File: config.mk
export PLATFORM = ihp-sg13g2
export DESIGN_NAME = des_round_engine
export DESIGN_NICKNAME = d
export VERILOG_FILES = /design/src/rtl/des_pkg.sv /design/src/rtl/des_feistel_f.sv /design/src/rtl/des_round_engine.sv
export SDC_FILE = /design/constraint.sdc
export NUM_CORES = 1
export LEC_CHECK = 0
export BUFFER_PORTS_ARGS = -buffer_cell sg13g2_buf_2
export CAP_MARGIN = 0
export CORE_UTILIZATION = 38
export CTS_BUF_LIST = sg13g2_buf_8
export DETAILED_ROUTE_END_ITERATION = 7
export PLACE_DENSITY = 0.63
export SYNTH_ARGS = -nofsm -noshare
export SYNTH_HDL_FRONTEND = slang
export SYNTH_SLANG_ARGS = --single-unit
File: constraint.sdc
create_clock -name clk -period 5.6 [get_ports clk]
set_clock_uncertainty 0.2 [all_clocks]
set_input_delay 0.84 -clock clk [delete_from_list [all_inputs] [get_ports clk]]
set_output_delay 0.84 -clock clk [all_outputs]
set_load 0.02 [all_outputs]
File: src/rtl/des_pkg.sv
// Shared DES definitions for the iterative round engine: block/subkey widths,
// FSM state type, and the standard E, P and S-box tables.
// Build option DES_ROUND_UNROLL2_EN selects two Feistel rounds per clock.
package des_pkg;

   localparam int DES_ROUNDS  = 16;
   localparam int DES_BLOCK_W = 64;
   localparam int DES_KEY_W   = 48;
   localparam int DES_HALF_W  = 32;

`ifdef DES_ROUND_UNROLL2_EN
   localparam int DES_STEPS = DES_ROUNDS / 2;
`else
   localparam int DES_STEPS = DES_ROUNDS;
`endif

   typedef enum logic [1:0] {
      ST_IDLE  = 2'd0,
      ST_ROUND = 2'd1,
      ST_DONE  = 2'd2
   } des_round_state_t;

   // Entries are 1-based from the MSB, as in the published tables.
   localparam int E_TABLE [48] = '{
      32,  1,  2,  3,  4,  5,
       4,  5,  6,  7,  8,  9,
       8,  9, 10, 11, 12, 13,
      12, 13, 14, 15, 16, 17,
      16, 17, 18, 19, 20, 21,
      20, 21, 22, 23, 24, 25,
      24, 25, 26, 27, 28, 29,
      28, 29, 30, 31, 32,  1
   };

   localparam int P_TABLE [32] = '{
      16,  7, 20, 21, 29, 12, 28, 17,
       1, 15, 23, 26,  5, 18, 31, 10,
       2,  8, 24, 14, 32, 27,  3,  9,
      19, 13, 30,  6, 22, 11,  4, 25
   };

   // Indexed [box][{row, col}], row = {b1, b6}, col = b2..b5.
   localparam int S_TABLE [8][64] = '{
      '{14,  4, 13,  1,  2, 15, 11,  8,  3, 10,  6, 12,  5,  9,  0,  7,
         0, 15,  7,  4, 14,  2, 13,  1, 10,  6, 12, 11,  9,  5,  3,  8,
         4,  1, 14,  8, 13,  6,  2, 11, 15, 12,  9,  7,  3, 10,  5,  0,
        15, 12,  8,  2,  4,  9,  1,  7,  5, 11,  3, 14, 10,  0,  6, 13},
      '{15,  1,  8, 14,  6, 11,  3,  4,  9,  7,  2, 13, 12,  0,  5, 10,
         3, 13,  4,  7, 15,  2,  8, 14, 12,  0,  1, 10,  6,  9, 11,  5,
         0, 14,  7, 11, 10,  4, 13,  1,  5,  8, 12,  6,  9,  3,  2, 15,
        13,  8, 10,  1,  3, 15,  4,  2, 11,  6,  7, 12,  0,  5, 14,  9},
      '{10,  0,  9, 14,  6,  3, 15,  5,  1, 13, 12,  7, 11,  4,  2,  8,
        13,  7,  0,  9,  3,  4,  6, 10,  2,  8,  5, 14, 12, 11, 15,  1,
        13,  6,  4,  9,  8, 15,  3,  0, 11,  1,  2, 12,  5, 10, 14,  7,
         1, 10, 13,  0,  6,  9,  8,  7,  4, 15, 14,  3, 11,  5,  2, 12},
      '{ 7, 13, 14,  3,  0,  6,  9, 10,  1,  2,  8,  5, 11, 12,  4, 15,
        13,  8, 11,  5,  6, 15,  0,  3,  4,  7,  2, 12,  1, 10, 14,  9,
        10,  6,  9,  0, 12, 11,  7, 13, 15,  1,  3, 14,  5,  2,  8,  4,
         3, 15,  0,  6, 10,  1, 13,  8,  9,  4,  5, 11, 12,  7,  2, 14},
      '{ 2, 12,  4,  1,  7, 10, 11,  6,  8,  5,  3, 15, 13,  0, 14,  9,
        14, 11,  2, 12,  4,  7, 13,  1,  5,  0, 15, 10,  3,  9,  8,  6,
         4,  2,  1, 11, 10, 13,  7,  8, 15,  9, 12,  5,  6,  3,  0, 14,
        11,  8, 12,  7,  1, 14,  2, 13,  6, 15,  0,  9, 10,  4,  5,  3},
      '{12,  1, 10, 15,  9,  2,  6,  8,  0, 13,  3,  4, 14,  7,  5, 11,
        10, 15,  4,  2,  7, 12,  9,  5,  6,  1, 13, 14,  0, 11,  3,  8,
         9, 14, 15,  5,  2,  8, 12,  3,  7,  0,  4, 10,  1, 13, 11,  6,
         4,  3,  2, 12,  9,  5, 15, 10, 11, 14,  1,  7,  6,  0,  8, 13},
      '{ 4, 11,  2, 14, 15,  0,  8, 13,  3, 12,  9,  7,  5, 10,  6,  1,
        13,  0, 11,  7,  4,  9,  1, 10, 14,  3,  5, 12,  2, 15,  8,  6,
         1,  4, 11, 13, 12,  3,  7, 14, 10, 15,  6,  8,  0,  5,  9,  2,
         6, 11, 13,  8,  1,  4, 10,  7,  9,  5,  0, 15, 14,  2,  3, 12},
      '{13,  2,  8,  4,  6, 15, 11,  1, 10,  9,  3, 14,  5,  0, 12,  7,
         1, 15, 13,  8, 10,  3,  7,  4, 12,  5,  6, 11,  0, 14,  9,  2,
         7, 11,  4,  1,  9, 12, 14,  2,  0,  6, 10, 13, 15,  3,  5,  8,
         2,  1, 14,  7,  4, 10,  8, 13, 15, 12,  9,  0,  3,  5,  6, 11}
   };

endpackage

File: src/rtl/des_feistel_f.sv
// DES round function f(R, K): E-expansion, key mix, S1..S8, P permutation.
// Purely combinational; the engine instantiates it once, or twice when
// DES_ROUND_UNROLL2_EN chains two rounds per clock.
module des_feistel_f
   import des_pkg::*;
(
   input  logic [DES_HALF_W-1:0] r_in,
   input  logic [DES_KEY_W-1:0]  k_in,
   output logic [DES_HALF_W-1:0] f_out
);

   logic [DES_KEY_W-1:0]  e_x;
   logic [DES_KEY_W-1:0]  mix;
   logic [DES_HALF_W-1:0] s_out;

   // Table entry n addresses vector bit (width - n), so entry 1 is the MSB.
   for (genvar i = 0; i < 48; i++) begin : g_expand
      assign e_x[47-i] = r_in[32-E_TABLE[i]];
   end

   assign mix = e_x ^ k_in;

   for (genvar b = 0; b < 8; b++) begin : g_sbox
      logic [5:0] six;
      assign six = mix[47-6*b -: 6];
      assign s_out[31-4*b -: 4] = 4'(S_TABLE[b][{six[5], six[0], six[4:1]}]);
   end

   for (genvar i = 0; i < 32; i++) begin : g_perm
      assign f_out[31-i] = s_out[32-P_TABLE[i]];
   end

endmodule

File: src/rtl/des_round_engine.sv
// Iterative DES Feistel core between the IP and FP stages. Takes the
// IP-permuted block, runs the 16 rounds with subkeys fetched by round_idx
// from an external key schedule, and presents {R16, L16}.
// Build option DES_ROUND_UNROLL2_EN: two rounds per clock, adds subkey_b.
//
//   state    | meaning
//   ---------+-------------------------------------------------
//   ST_IDLE  | in_ready high, waiting for in_valid
//   ST_ROUND | one (or two) Feistel rounds per clock
//   ST_DONE  | out_valid high, result held until out_ready
module des_round_engine
   import des_pkg::*;
(
   input  logic                   clk,
   input  logic                   rst,
   input  logic                   in_valid,
   output logic                   in_ready,
   input  logic [DES_BLOCK_W-1:0] data_in,
   input  logic                   decrypt,
   output logic [3:0]             round_idx,
   input  logic [DES_KEY_W-1:0]   subkey,
`ifdef DES_ROUND_UNROLL2_EN
   input  logic [DES_KEY_W-1:0]   subkey_b,
`endif
   output logic                   out_valid,
   input  logic                   out_ready,
   output logic [DES_BLOCK_W-1:0] data_out
);

   localparam logic [3:0] CNT_LAST = 4'(DES_STEPS - 1);
   localparam logic [3:0] IDX_STEP = 4'(DES_ROUNDS / DES_STEPS);
   localparam logic [3:0] IDX_TOP  = 4'(DES_ROUNDS - 1);

   des_round_state_t      state_q, state_d;
   logic [DES_HALF_W-1:0] l_q, l_d, r_q, r_d;
   logic [3:0]            cnt_q, cnt_d;
   logic [3:0]            idx_q, idx_d;
   logic                  dec_q, dec_d;
   logic                  in_ready_q, in_ready_d;
   logic                  out_valid_q, out_valid_d;

   logic [DES_HALF_W-1:0] f_a, r_step1, l_new, r_new;

   des_feistel_f u_f_a (
      .r_in  (r_q),
      .k_in  (subkey),
      .f_out (f_a)
   );

   assign r_step1 = l_q ^ f_a;

`ifdef DES_ROUND_UNROLL2_EN
   logic [DES_HALF_W-1:0] f_b;

   // Second round consumes the first round's output within the same clock.
   des_feistel_f u_f_b (
      .r_in  (r_step1),
      .k_in  (subkey_b),
      .f_out (f_b)
   );

   assign l_new = r_step1;
   assign r_new = r_q ^ f_b;
`else
   assign l_new = r_q;
   assign r_new = r_step1;
`endif

   // Next-state, datapath and handshake decode.
   always_comb begin
      state_d     = state_q;
      l_d         = l_q;
      r_d         = r_q;
      cnt_d       = cnt_q;
      idx_d       = idx_q;
      dec_d       = dec_q;
      in_ready_d  = in_ready_q;
      out_valid_d = out_valid_q;
      case (state_q)
         ST_IDLE: begin
            if (in_valid && in_ready_q) begin
               l_d        = data_in[63:32];
               r_d        = data_in[31:0];
               dec_d      = decrypt;
               cnt_d      = 4'd0;
               idx_d      = decrypt ? IDX_TOP : 4'd0;
               in_ready_d = 1'b0;
               state_d    = ST_ROUND;
            end
         end
         ST_ROUND: begin
            l_d   = l_new;
            r_d   = r_new;
            cnt_d = cnt_q + 4'd1;
            idx_d = dec_q ? (idx_q - IDX_STEP) : (idx_q + IDX_STEP);
            if (cnt_q == CNT_LAST) begin
               idx_d       = 4'd0;
               out_valid_d = 1'b1;
               state_d     = ST_DONE;
            end
         end
         ST_DONE: begin
            if (out_ready) begin
               out_valid_d = 1'b0;
               in_ready_d  = 1'b1;
               state_d     = ST_IDLE;
            end
         end
         default: begin
            idx_d       = 4'd0;
            out_valid_d = 1'b0;
            in_ready_d  = 1'b1;
            state_d     = ST_IDLE;
         end
      endcase
   end

   // State, L/R and handshake registers; reset discards any partial block.
   always_ff @(posedge clk or posedge rst) begin
      if (rst) begin
         state_q     <= ST_IDLE;
         l_q         <= '0;
         r_q         <= '0;
         cnt_q       <= 4'd0;
         idx_q       <= 4'd0;
         dec_q       <= 1'b0;
         in_ready_q  <= 1'b1;
         out_valid_q <= 1'b0;
      end else begin
         state_q     <= state_d;
         l_q         <= l_d;
         r_q         <= r_d;
         cnt_q       <= cnt_d;
         idx_q       <= idx_d;
         dec_q       <= dec_d;
         in_ready_q  <= in_ready_d;
         out_valid_q <= out_valid_d;
      end
   end

   assign in_ready  = in_ready_q;
   assign out_valid = out_valid_q;
   assign round_idx = idx_q;
   assign data_out  = {r_q, l_q};

endmodule
### Word level (Yosys, flattened, before mapping)

Memories as Yosys holds them, arrays and structs flattened.
Index checks and enable logic that the tools add are counted.

* reductions and logical operators: 9
* eq/ne operators: 6
* mux-type cells: 37
* add/sub/neg operators: 3
* bitwise gates (word level): 13
* magnitude comparators: 8

Operators with widths (number)
* 32-bit one-hot mux with 2 select lines: 2
* 4-bit 2-to-1 mux: 21
* 32-bit 2-to-1 mux: 2
* 7-bit >= comparator, second input constant: 8
* 6-bit NOT with 7-bit output: 8
* 48-bit bitwise XOR: 1
* 32-bit bitwise XOR: 1
* 4-bit one-hot mux with 3 select lines: 1
* 3-bit AND reduction: 3
* 4-bit by 1-bit adder with 4-bit output, second input constant: 2
* 4-bit one-hot mux with 2 select lines: 1
* 2-bit 2-to-1 mux: 3
* 2-bit != test, second input constant: 3
* 1-bit one-hot mux with 3 select lines: 2
* 2-bit one-hot mux with 3 select lines: 1
* 2-bit AND reduction: 3
* 4-bit == test, second input constant: 1
* 1-bit 2-to-1 mux: 4
* 4-bit by 1-bit subtractor with 4-bit output, second input constant: 1
* 1-bit NOT: 3
* 2-bit by 1-bit == test with 1-bit output, second input constant: 1
* 2-bit == test, second input constant: 1
* 2-bit logical NOT: 1
* 2-bit nonzero test: 1
* 1-bit logical AND: 1

* input port bits: 117
* memories kept: 8
* word-level logic and storage cells: 92
* bits in read-only memories: 16384
* register bits after elaboration: 77

Memories
* (name not given): depth 64, bits a word 32, read ports 1, clocked after memory_dff 0, write ports 0, RTL line des_feistel_f.sv:26 `assign s_out[31-4*b -: 4] = 4'(S_TABLE[b][{six[5], six[0], six[4:1]}]);`
* (name not given): depth 64, bits a word 32, read ports 1, clocked after memory_dff 0, write ports 0, RTL line des_feistel_f.sv:26
* (name not given): depth 64, bits a word 32, read ports 1, clocked after memory_dff 0, write ports 0, RTL line des_feistel_f.sv:26
* (name not given): depth 64, bits a word 32, read ports 1, clocked after memory_dff 0, write ports 0, RTL line des_feistel_f.sv:26
* (name not given): depth 64, bits a word 32, read ports 1, clocked after memory_dff 0, write ports 0, RTL line des_feistel_f.sv:26
* (name not given): depth 64, bits a word 32, read ports 1, clocked after memory_dff 0, write ports 0, RTL line des_feistel_f.sv:26
* +2 memories

### Logic depth before layout (Yosys ltp)

Gate-level depths: netlist of run 1.

* depth after elaboration: 7
* depth in mapped cells: 10

### By module

A second synthesis of run 1 with hierarchy kept.

* cell total of the unflattened synthesis: 1328
* area, all modules: 17013.8 sq um

By module, submodules not included
* des_feistel_f: sequential area each 0.0 sq um, cells each 899, area an instance 9164.8 sq um, instances 1
* des_round_engine: sequential area each 3772.1 sq um, cells each 429, area an instance 7849.0 sq um, instances 1

### Least setup slack after synthesis of run 1

Ideal clock, no wire load.

* path kind: input to register
* start point: in subkey[30]
* end point: reg r_q[2], in the netlist l_new[2]
* slack: 3.491 ns
* path buffers: 2
* cell stages on the path: 8
* arrival: 1.771 ns
* cells stage by stage: xor2_1 > buf_2 > buf_4 > nor2_1 > a21o_1 > a221oi_1 > mux2_1 > nor4_1

* longest elaborated chain between the ends: 7
* elaborated cells between the ends (all ways): 8
* those cells by class: order compare: 1; mux: 3; bitwise: 3; memory: 1

RTL lines
* start: declaration: RTL line des_round_engine.sv:21 `input logic [DES_KEY_W-1:0] subkey,`
* 48-bit bitwise XOR (*): RTL line des_feistel_f.sv:21 `assign mix = e_x ^ k_in;`
* 6-bit NOT with 7-bit output (implied by the code) (*): RTL line des_feistel_f.sv:26
* memory 64 x 32 bit / 7-bit >= comparator (equally long branches)
* 4-bit 2-to-1 mux (implied by the code) (*) (2 in a row): RTL line des_feistel_f.sv:26
* 32-bit bitwise XOR (*): RTL line des_round_engine.sv:50 `assign r_step1 = l_q ^ f_a;`
* 32-bit one-hot mux with 2 select lines (*): RTL line des_round_engine.sv:79 `case (state_q)`
* end signal: assignment: RTL line des_round_engine.sv:132 `r_q <= r_d;`
* end: declaration: RTL line des_round_engine.sv:35 `logic [DES_HALF_W-1:0] l_q, l_d, r_q, r_d;`

Mark *: on every way between the ends. The rest lies on a longest branch, timed or not.
A chain may end at the register's enable or synchronous reset.

### Final worst setup path of run 1

* start point: in in_valid
* end point: reg l_q[2]

* longest elaborated chain between the ends: 3

RTL lines
* start: declaration: RTL line des_round_engine.sv:16 `input logic in_valid,`
* 1-bit logical AND: RTL line des_round_engine.sv:81 `if (in_valid && in_ready_q) begin`
* 2-bit != test (no source line)
* 2-bit AND reduction (no source line)
* end signal: assignment: RTL line des_round_engine.sv:131 `l_q <= l_d;`
* end: declaration: RTL line des_round_engine.sv:35

No other way between the ends.

==> metrics.txt, run 1 <==
setup bufs post-CTS 0; syn avg cell area roughly 12 sq um; setup total negative slack 0 ns; drc violations 0; top-count cell post-synth o21ai_1; R2R Path End l_new[31]; hold crit path type reg2reg; total clock sinks 77; reg2reg path depth 10; TritonCTS clock tree built; Area contributors post-synth dfrbpq_1 21%, o21ai_1 9.4%, xnor2_1 7.4%, a21oi_1 6.8%, nand2_1 5.4%; die area 0.0636 sq mm; core footprint 0.0466 sq mm; Crit path depth 11; area share of the largest cell type after synthesis 0.211; worst setup path startpoint in_valid; Seq/Total Area, Yosys 0.211; crit path time final 2.55 ns; fin util 0.422; Synth Flop Type dfrbpq_1; Final #Nets around 1.8k; hold_buf cts 0; initial core utilization 0.384; drt first pass iters 5; Mapped Area 0.0179 sq mm; worst stage delay on the critical path ~0.23 ns; # rows 57; sequential cell area 0.00377 sq mm; GRT Overall Usage 0.101; global-route wire length before repair between 70000 and 80000 um; clock tree buffer depth 2; gpl congestion between 0.5 and 0.6; post-CTS sizing 0; critical path launch point type input port; Crit path max-delay family buffers and inverters; Critical path buffers and inverters 7; clk root buf buf_8; Cells after Synth 1477; DIE HEIGHT 252 um; TritonCTS Buffers 17; Critical Path Sink Type register; IO Count 187; Mapped Nets between 1.5k and 2k; vias 11.6k; worst-margin pin slew 0.408 ns; Setup-failing EPs final 0; post-synthesis xor/xnor area fraction 0.116; Metal3 usage 0.162; vias in the first global route 11.3k; largest net degree at the start of global routing 17; RR Startpoint state_q[0]; drt total wl 49800 um; share of layout cells above drive strength 1 0.124; failing checks fanout limit; RSZ-0062 raised after global routing no; Metal4 GRT Util 0.000812; R2R setup slack 3.32 ns; final worst slack 3.05 ns; Rel. slew slack 0.837; final-report hold violation count 0; Starting DRT DRC Count ~940; Multi-input gate area 0.0123 sq mm; Pwr per Cell Area roughly 270 mW/mm^2; Worst Setup Path Type in2reg; GRT Residual Overflow 0; post-detail-place hpwl 40700 um; synthesis-stage register bit count 77; initial antenna violation count 0; worst skew pair latency ~0.23 ns; Critical Path AT 2.45 ns; Die X 252 um; cell-by-cell trace of the critical path buf_2 -> nand2_1 -> a21o_1 -> buf_1 -> buf_1 -> buf_1 -> buf_1 -> buf_1 -> buf_1 -> nand2_1 -> o21ai_1; Fillers 3053; Most Used Layer, Global Route Metal2; vias per inst 6.84; Reg clk slew, reported paths ~0.030 ns; slowest CP cell a21o_1; max-slew violation count 0; multiplexer area fraction after synthesis 0.0325; crit-path max FO 8; worst setup path endpoint l_q[2]; ant diodes 0; total of max-cap violations 0; most used cell, CP buf_1; period utilization 0.455; largest family of logic cells by synthesized area simple AND/OR/NAND/NOR gates; htree depth 4; Area Growth Syn to Fin 9.84%; P_leak about 1800 nW; dpl ws about 2.8 ns; cell taking the most area after synthesis dfrbpq_1; post-synthesis simple-gate area fraction 0.275; pins over their fanout limit 1; post-route ant nets 0; peak supply drop 4980 uV; Metal2 global-route usage 0.250; post-synthesis cell type count 33; FMAX roughly 390 MHz; routed len/inst 29.2 um; input/output buffers about 190; post-synthesis compound-gate area fraction 0.263; TAP cells 0; run status finished with violations; synth warn 1; Worst Path Required 5.50 ns; synth cell count leaders 185 x o21ai_1, 135 x a21oi_1, 133 x nand2_1, 115 x nor2_1, 98 x nand3_1
==> per-layer routing <==
| metal | up-vias | wire length (um) |
|---|---|---|
| Metal4 | 2 | 2300 |
| Metal3 | 434 | 22900 |
| Metal5 | - | 9 |
| Metal1 | 5766 | - |
| Metal2 | 5447 | 24600 |
==> worst reg2reg max path: cells and delay by family, from the launching register on <==
kind,cells,stage delay [ns]
DFF,1,0.19
AOI/OAI and AO/OA,1,0.05
buffers and inverters,5,1.08
and+or+nand+nor,3,0.53
muxes,1,0.12
==> report_power, final <==
| group | switching [W] | total, W | internal [W] |
|---|---|---|---|
| combinational | 0.00215 | 0.00352 | 0.00136 |
| clock | 0.000154 | 0.000378 | 0.000222 |
| sequential | 0.000285 | 0.00135 | 0.00106 |
==> stage by stage <==
step	instance area, sq um	total power (W)	cells	hold slack [ns]
finish	19700	0.00524	1703	0.108
global route	19700	0.00566	1703	0.132
CTS	19700	0.00520	1703	0.110
detailed placement	19300	0.00481	1683	0.0995
global placement	19300	0.00478	1683	0.0932
floorplan	17900	0.00401	1477	0.0787
==> cell families (layout without fill, tap and decap cells) <==
kind of cell | count (synthesis) | in the layout
AO/OA/AOI/OAI | 462 | 462
AND/OR/NAND/NOR | 570 | 570
XOR/XNOR | 143 | 143
multiplexers | 31 | 31
flip-flops | 77 | 77
buffers and inverters | 194 | 420
==> sequential cells by signal, indices dropped and copies added (netlist names) <==
register	flops
dec_q	1
state_q	2
in_ready	1
out_valid	1
l_q	32
cnt_q	4
l_new	32
round_idx	4
==> layout by cell type (no fill, tap or decap), drive strengths merged, types with 32 or more instances in the layout <==
cell type  count
inv           32
nand3         98
nand2        138
buf          388
xor2          52
nor2         117
a22oi         55
and2          37
o21ai        185
a21oi        135
nor3          80
xnor2         91
a221oi        60
dfrbpq        77
==> layout make-up <==
class                      count  area share
sequential                    77       0.192
clock buffer                  17      0.0204
inverter                      29     0.00802
multi-input combinational   1206       0.625
timing repair buffer         371       0.154
clock inverter                 3    0.000830
==> how the worst min path moves through the flow <==
stage,cells past startpoint,end,start
global route,2,l_q[11],l_q[11]
floorplan,2,in_ready,in_ready
global placement,2,in_ready,in_ready
finish,2,in_ready,in_ready
detailed placement,2,in_ready,in_ready
CTS,2,in_ready,in_ready
No activity file was read; power rests on OpenSTA's default activity.
==> run 2: changes to the inputs <==
clock period = 2.45 ns   (was 5.6 ns; I/O delays follow)
==> metrics.txt, run 2 (synthesis results as in run 1) <==
post-detail-place hpwl around 42000 um; drt total wl between 50000 and 60000 um; htree depth 4; global-route wire length before repair 78800 um; commonest non-fill, non-tap cells in the layout 204 x buf_2, 201 x buf_1, 185 x o21ai_1; vias in the first global route 11.5k; TritonCTS clock tree built; post-CTS sizing 0; pins over their fanout limit 1; Setup-failing EPs final 0; hold_ws 0.103 ns; setup total negative slack 0 ns; setup bufs post-CTS 0; Critical Path AT 1.97 ns; total clock sinks 77; Fillers 3087; drt first pass iters 4; commonest non-fill, non-tap cell in the layout buf_2; Die X 252 um; Area Growth Syn to Fin 11.6%; sequential cell area ~0.0038 sq mm; vias 11.8k; crit path time final between 2 and 2.5 ns; clk root buf buf_8; cell-by-cell trace of the critical path xnor2_1 -> buf_2 -> buf_4 -> buf_1 -> a22oi_1 -> and4_1 -> a221oi_1 -> o21ai_1 -> xnor2_1 -> a221oi_1; ant diodes 0; run status finished with violations; core footprint approximately 0.047 sq mm; Worst Setup Path Type reg2reg; Critical Path Sink Type register; hold crit path type in2reg; GRT Residual Overflow 0; Multi-input gate area 0.0123 sq mm; hold_buf cts 0; post-route ant nets 0; worst stage delay on the critical path 0.33 ns; failing checks fanout limit; Rel. slew slack 0.834; share of layout cells above drive strength 1 0.133; IO Count about 190; input/output buffers 186; worst-margin pin slew 0.416 ns; total of max-cap violations 0; Reg clk slew, reported paths 0.03 ns; RSZ-0062 raised after global routing no; routed len/inst 29.6 um; # rows 57; peak supply drop 39400 uV; gpl congestion 0.550; TritonCTS Buffers 17; GRT Overall Usage 0.104; Starting DRT DRC Count slightly below 900; drc violations 0; worst skew pair latency 0.24 ns; initial antenna violation count 0; P_leak 1730 nW; max-slew violation count 0; vias per inst 6.79; final-report hold violation count 0; largest net degree at the start of global routing 17; initial core utilization 0.384; Worst Path Required ~2.3 ns; Pwr per Cell Area 607 mW/mm^2; TAP cells 0; slowest CP cell xnor2_1; DIE HEIGHT around 250 um; die area 0.0636 sq mm; Final #Nets 1855; critical path launch point type register; crit-path max FO 8; FMAX 480 MHz; period utilization 0.851; clock tree buffer depth 2
[run 2: cell count changes in the layout (fill, tap and decap cells not counted), sizes merged]
cell	previous run	this run
buf	388	424
[run 2: path summary, 6_finish.rpt]
path / from / to / slack [ns] / cells past startpoint
worst max register to register: l_new[4] / l_new[27] / 0.36 / 10
max in group asynchronous: rst / l_q[24] / 1.15 / 5
min in group asynchronous: rst / l_new[0] / 0.36 / 2
worst min register to register: l_q[9] / l_q[9] / 0.11 / 2
worst min-delay path: decrypt / dec_q / 0.10 / 3
worst max-delay path: l_new[4] / l_new[27] / 0.36 / 10
[run 2: critical path: cells and delay by family (launching register included)]
family	cells	cell delay [ns]
AND/OR/NAND/NOR	1	0.12
flip-flops	1	0.32
AO/OA/AOI/OAI	4	0.40
XOR/XNOR	2	0.46
buffers and inverters	3	0.44
[run 2: final cells by class]
type                       instances  area share
clock buffer                      17      0.0201
inverter                          29     0.00790
timing repair buffer             407       0.167
multi-input combinational       1206       0.616
sequential                        77       0.189
clock inverter                     3    0.000817
[run 2: metrics by stage]
step | utilization | setup slack [ns] | instance area (sq um) | power (W) | std cells
CTS | 0.429 | 0.408 | 20000 | 0.0120 | 1739
floorplan | - | 0.337 | 17900 | 0.00918 | 1477
detailed placement | 0.420 | 0.340 | 19600 | 0.0111 | 1719
global placement | 0.420 | 0.341 | 19600 | 0.0110 | 1719
finish | 0.429 | 0.365 | 20000 | 0.0121 | 1739
global route | 0.429 | 0.243 | 20000 | 0.0131 | 1739
[run 2: power by group]
group	total (W)	internal (W)	switching, W
clock network	0.000888	0.000509	0.000378
registers	0.00308	0.00243	0.000655
logic	0.00816	0.00322	0.00494
[run 2: per-layer routing]
| metal | GRT usage | vias up | wire (um) |
|---|---|---|---|
| Metal4 | 0.00386 | 4 | 2580 |
| Metal2 | 0.254 | 5517 | 25300 |
| Metal5 | 0 | - | 33 |
| Metal1 | - | 5837 | - |
| Metal3 | 0.169 | 455 | 23500 |
==> run 3: changes to the inputs <==
CORE_ASPECT_RATIO = 0.5   (was unset)
PLACE_DENSITY = unset   (was 0.63)
==> metrics.txt, run 3 (synthesis results as in run 1) <==
peak supply drop 15600 uV; clk root buf buf_8; worst stage delay on the critical path 0.34 ns; htree depth 4; Rel. slew slack 0.816; Final Power 0.0121 W; Seq pwr share 0.252; min-delay src l_q[25]; input/output buffers 186; TritonCTS Buffers 17; max-slew violation count 0; total of max-cap violations 0; clock network power share 0.072; failing checks fanout limit; DIE HEIGHT 189 um; initial core utilization 0.386; GRT Residual Overflow 0; drt total wl slightly below 50000 um; hold_buf cts 0; run status finished with violations; routed len/inst 28.2 um; setup bufs post-CTS 0; final-report hold violation count 0; global-route wire length before repair between 70000 and 80000 um; Logic pwr share 0.676; Sw Ratio 0.491; share of layout cells above drive strength 1 0.130; critical path launch point type register; Pwr per Cell Area 605 mW/mm^2; TritonCTS clock tree built; Critical Path AT 1.98 ns; Worst Path Required 2.33 ns; Setup-failing EPs final 0; hold crit path type reg2reg; slowest CP cell xor2_1; die area 0.0645 sq mm; drt first pass iters 5; pins over their fanout limit 1; FMAX ~480 MHz; Crit path max-delay family XOR/XNOR gates; crit path time final ~2.1 ns; GRT Overall Usage 0.0964; clock tree buffer depth 2; commonest non-fill, non-tap cell in the layout buf_1; worst skew pair latency 0.23 ns; post-detail-place hpwl 39500 um; period utilization 0.856; Die X 342 um; Internal slightly above 0.006 W; Reg clk slew, reported paths 0.03 ns; vias per inst between 6 and 7; RR Startpoint l_new[28]; setup total negative slack 0 ns; Net Sw Power 0.00592 W; core footprint 0.0464 sq mm; Area Growth Syn to Fin 11.2%; initial antenna violation count 0; vias 11.6k; post-CTS sizing 0; Final #Nets 1849; TAP cells 0; cell-by-cell trace of the critical path xor2_1 -> buf_1 -> a221oi_1 -> or3_1 -> a221oi_1 -> xor2_1 -> a22oi_1; IO Count 187; crit-path max FO 8; P_leak 1720 nW; worst-margin pin slew ~0.46 ns; # rows 40; Worst Setup Path Type reg2reg; vias in the first global route 11.1k; post-route ant nets 0; Fillers approximately 3.0k; commonest non-fill, non-tap cells in the layout 201 x buf_1, 200 x buf_2, 185 x o21ai_1; Critical Path Sink Type register; gpl congestion 0.486; ant diodes 0; largest net degree at the start of global routing 17; worst setup path startpoint l_new[28]; total clock sinks 77; final worst slack ~0.35 ns; drc violations 0; Starting DRT DRC Count 820; Critical path buffers and inverters 1; dpl ws around 0.26 ns; RSZ-0062 raised after global routing no
-- run 3: power groups by stage --
stage          Sequential (W)  Combinational, W  Clock, W
2_1_floorplan         0.00300           0.00617         0
3_3_place_gp          0.00306           0.00801         0
3_5_place_dp          0.00306           0.00801         0
4_1_cts               0.00305           0.00804  0.000875
5_1_grt               0.00312           0.00896  0.000923
6_report              0.00304           0.00815  0.000870
-- run 3: metrics by stage --
| step | utilization | std cells | hold slack, ns | instance area (sq um) |
|---|---|---|---|---|
| 6_report | 0.430 | 1733 | 0.106 | 19900 |
| 5_1_grt | 0.430 | 1733 | 0.102 | 19900 |
| 4_1_cts | 0.430 | 1733 | 0.0987 | 19900 |
| 3_5_place_dp | 0.421 | 1713 | 0.100 | 19500 |
| 3_3_place_gp | 0.421 | 1713 | 0.0922 | 19500 |
| 2_1_floorplan | - | 1477 | 0.0787 | 17900 |
-- run 3: path summary, 6_finish.rpt --
| kind | to | slack, ns | depth (start not counted) |
|---|---|---|---|
| setup / recovery | l_new[15] | 0.35 | 7 |
| hold / removal | l_q[25] | 0.11 | 2 |
| setup reg to reg | l_new[15] | 0.35 | 7 |
| hold reg to reg | l_q[25] | 0.11 | 2 |
| max in group asynchronous | l_q[12] | 1.24 | 4 |
| min in group asynchronous | l_new[24] | 0.41 | 3 |
-- run 3: cell type report --
| cell class | instances | area, sq um | area share |
|---|---|---|---|
| clock inverters | 3 | 16.3 | 0.000819 |
| repair buffers | 401 | 3270 | 0.164 |
| clock buffers | 17 | 401 | 0.0201 |
| multi-input cells | 1206 | 12300 | 0.618 |
| inverters | 29 | 158 | 0.00792 |
| flip-flops and latches | 77 | 3770 | 0.189 |
-- run 3: worst reg2reg max path, stage by stage (launching register included) --
cell	delay (ns)
dfrbpq_1	0.32
xor2_1	0.34
buf_1	0.24
a221oi_1	0.08
or3_1	0.18
a221oi_1	0.33
xor2_1	0.19
a22oi_1	0.07
-- run 3: layer usage --
layer,routed length (um),share of wire,up-vias,GRT usage
Metal5,15,0.00031,-,0
Metal4,2380,0.049,4,0.00184
Metal3,20200,0.41,424,0.143
Metal2,26300,0.54,5376,0.252
Metal1,-,-,5826,-
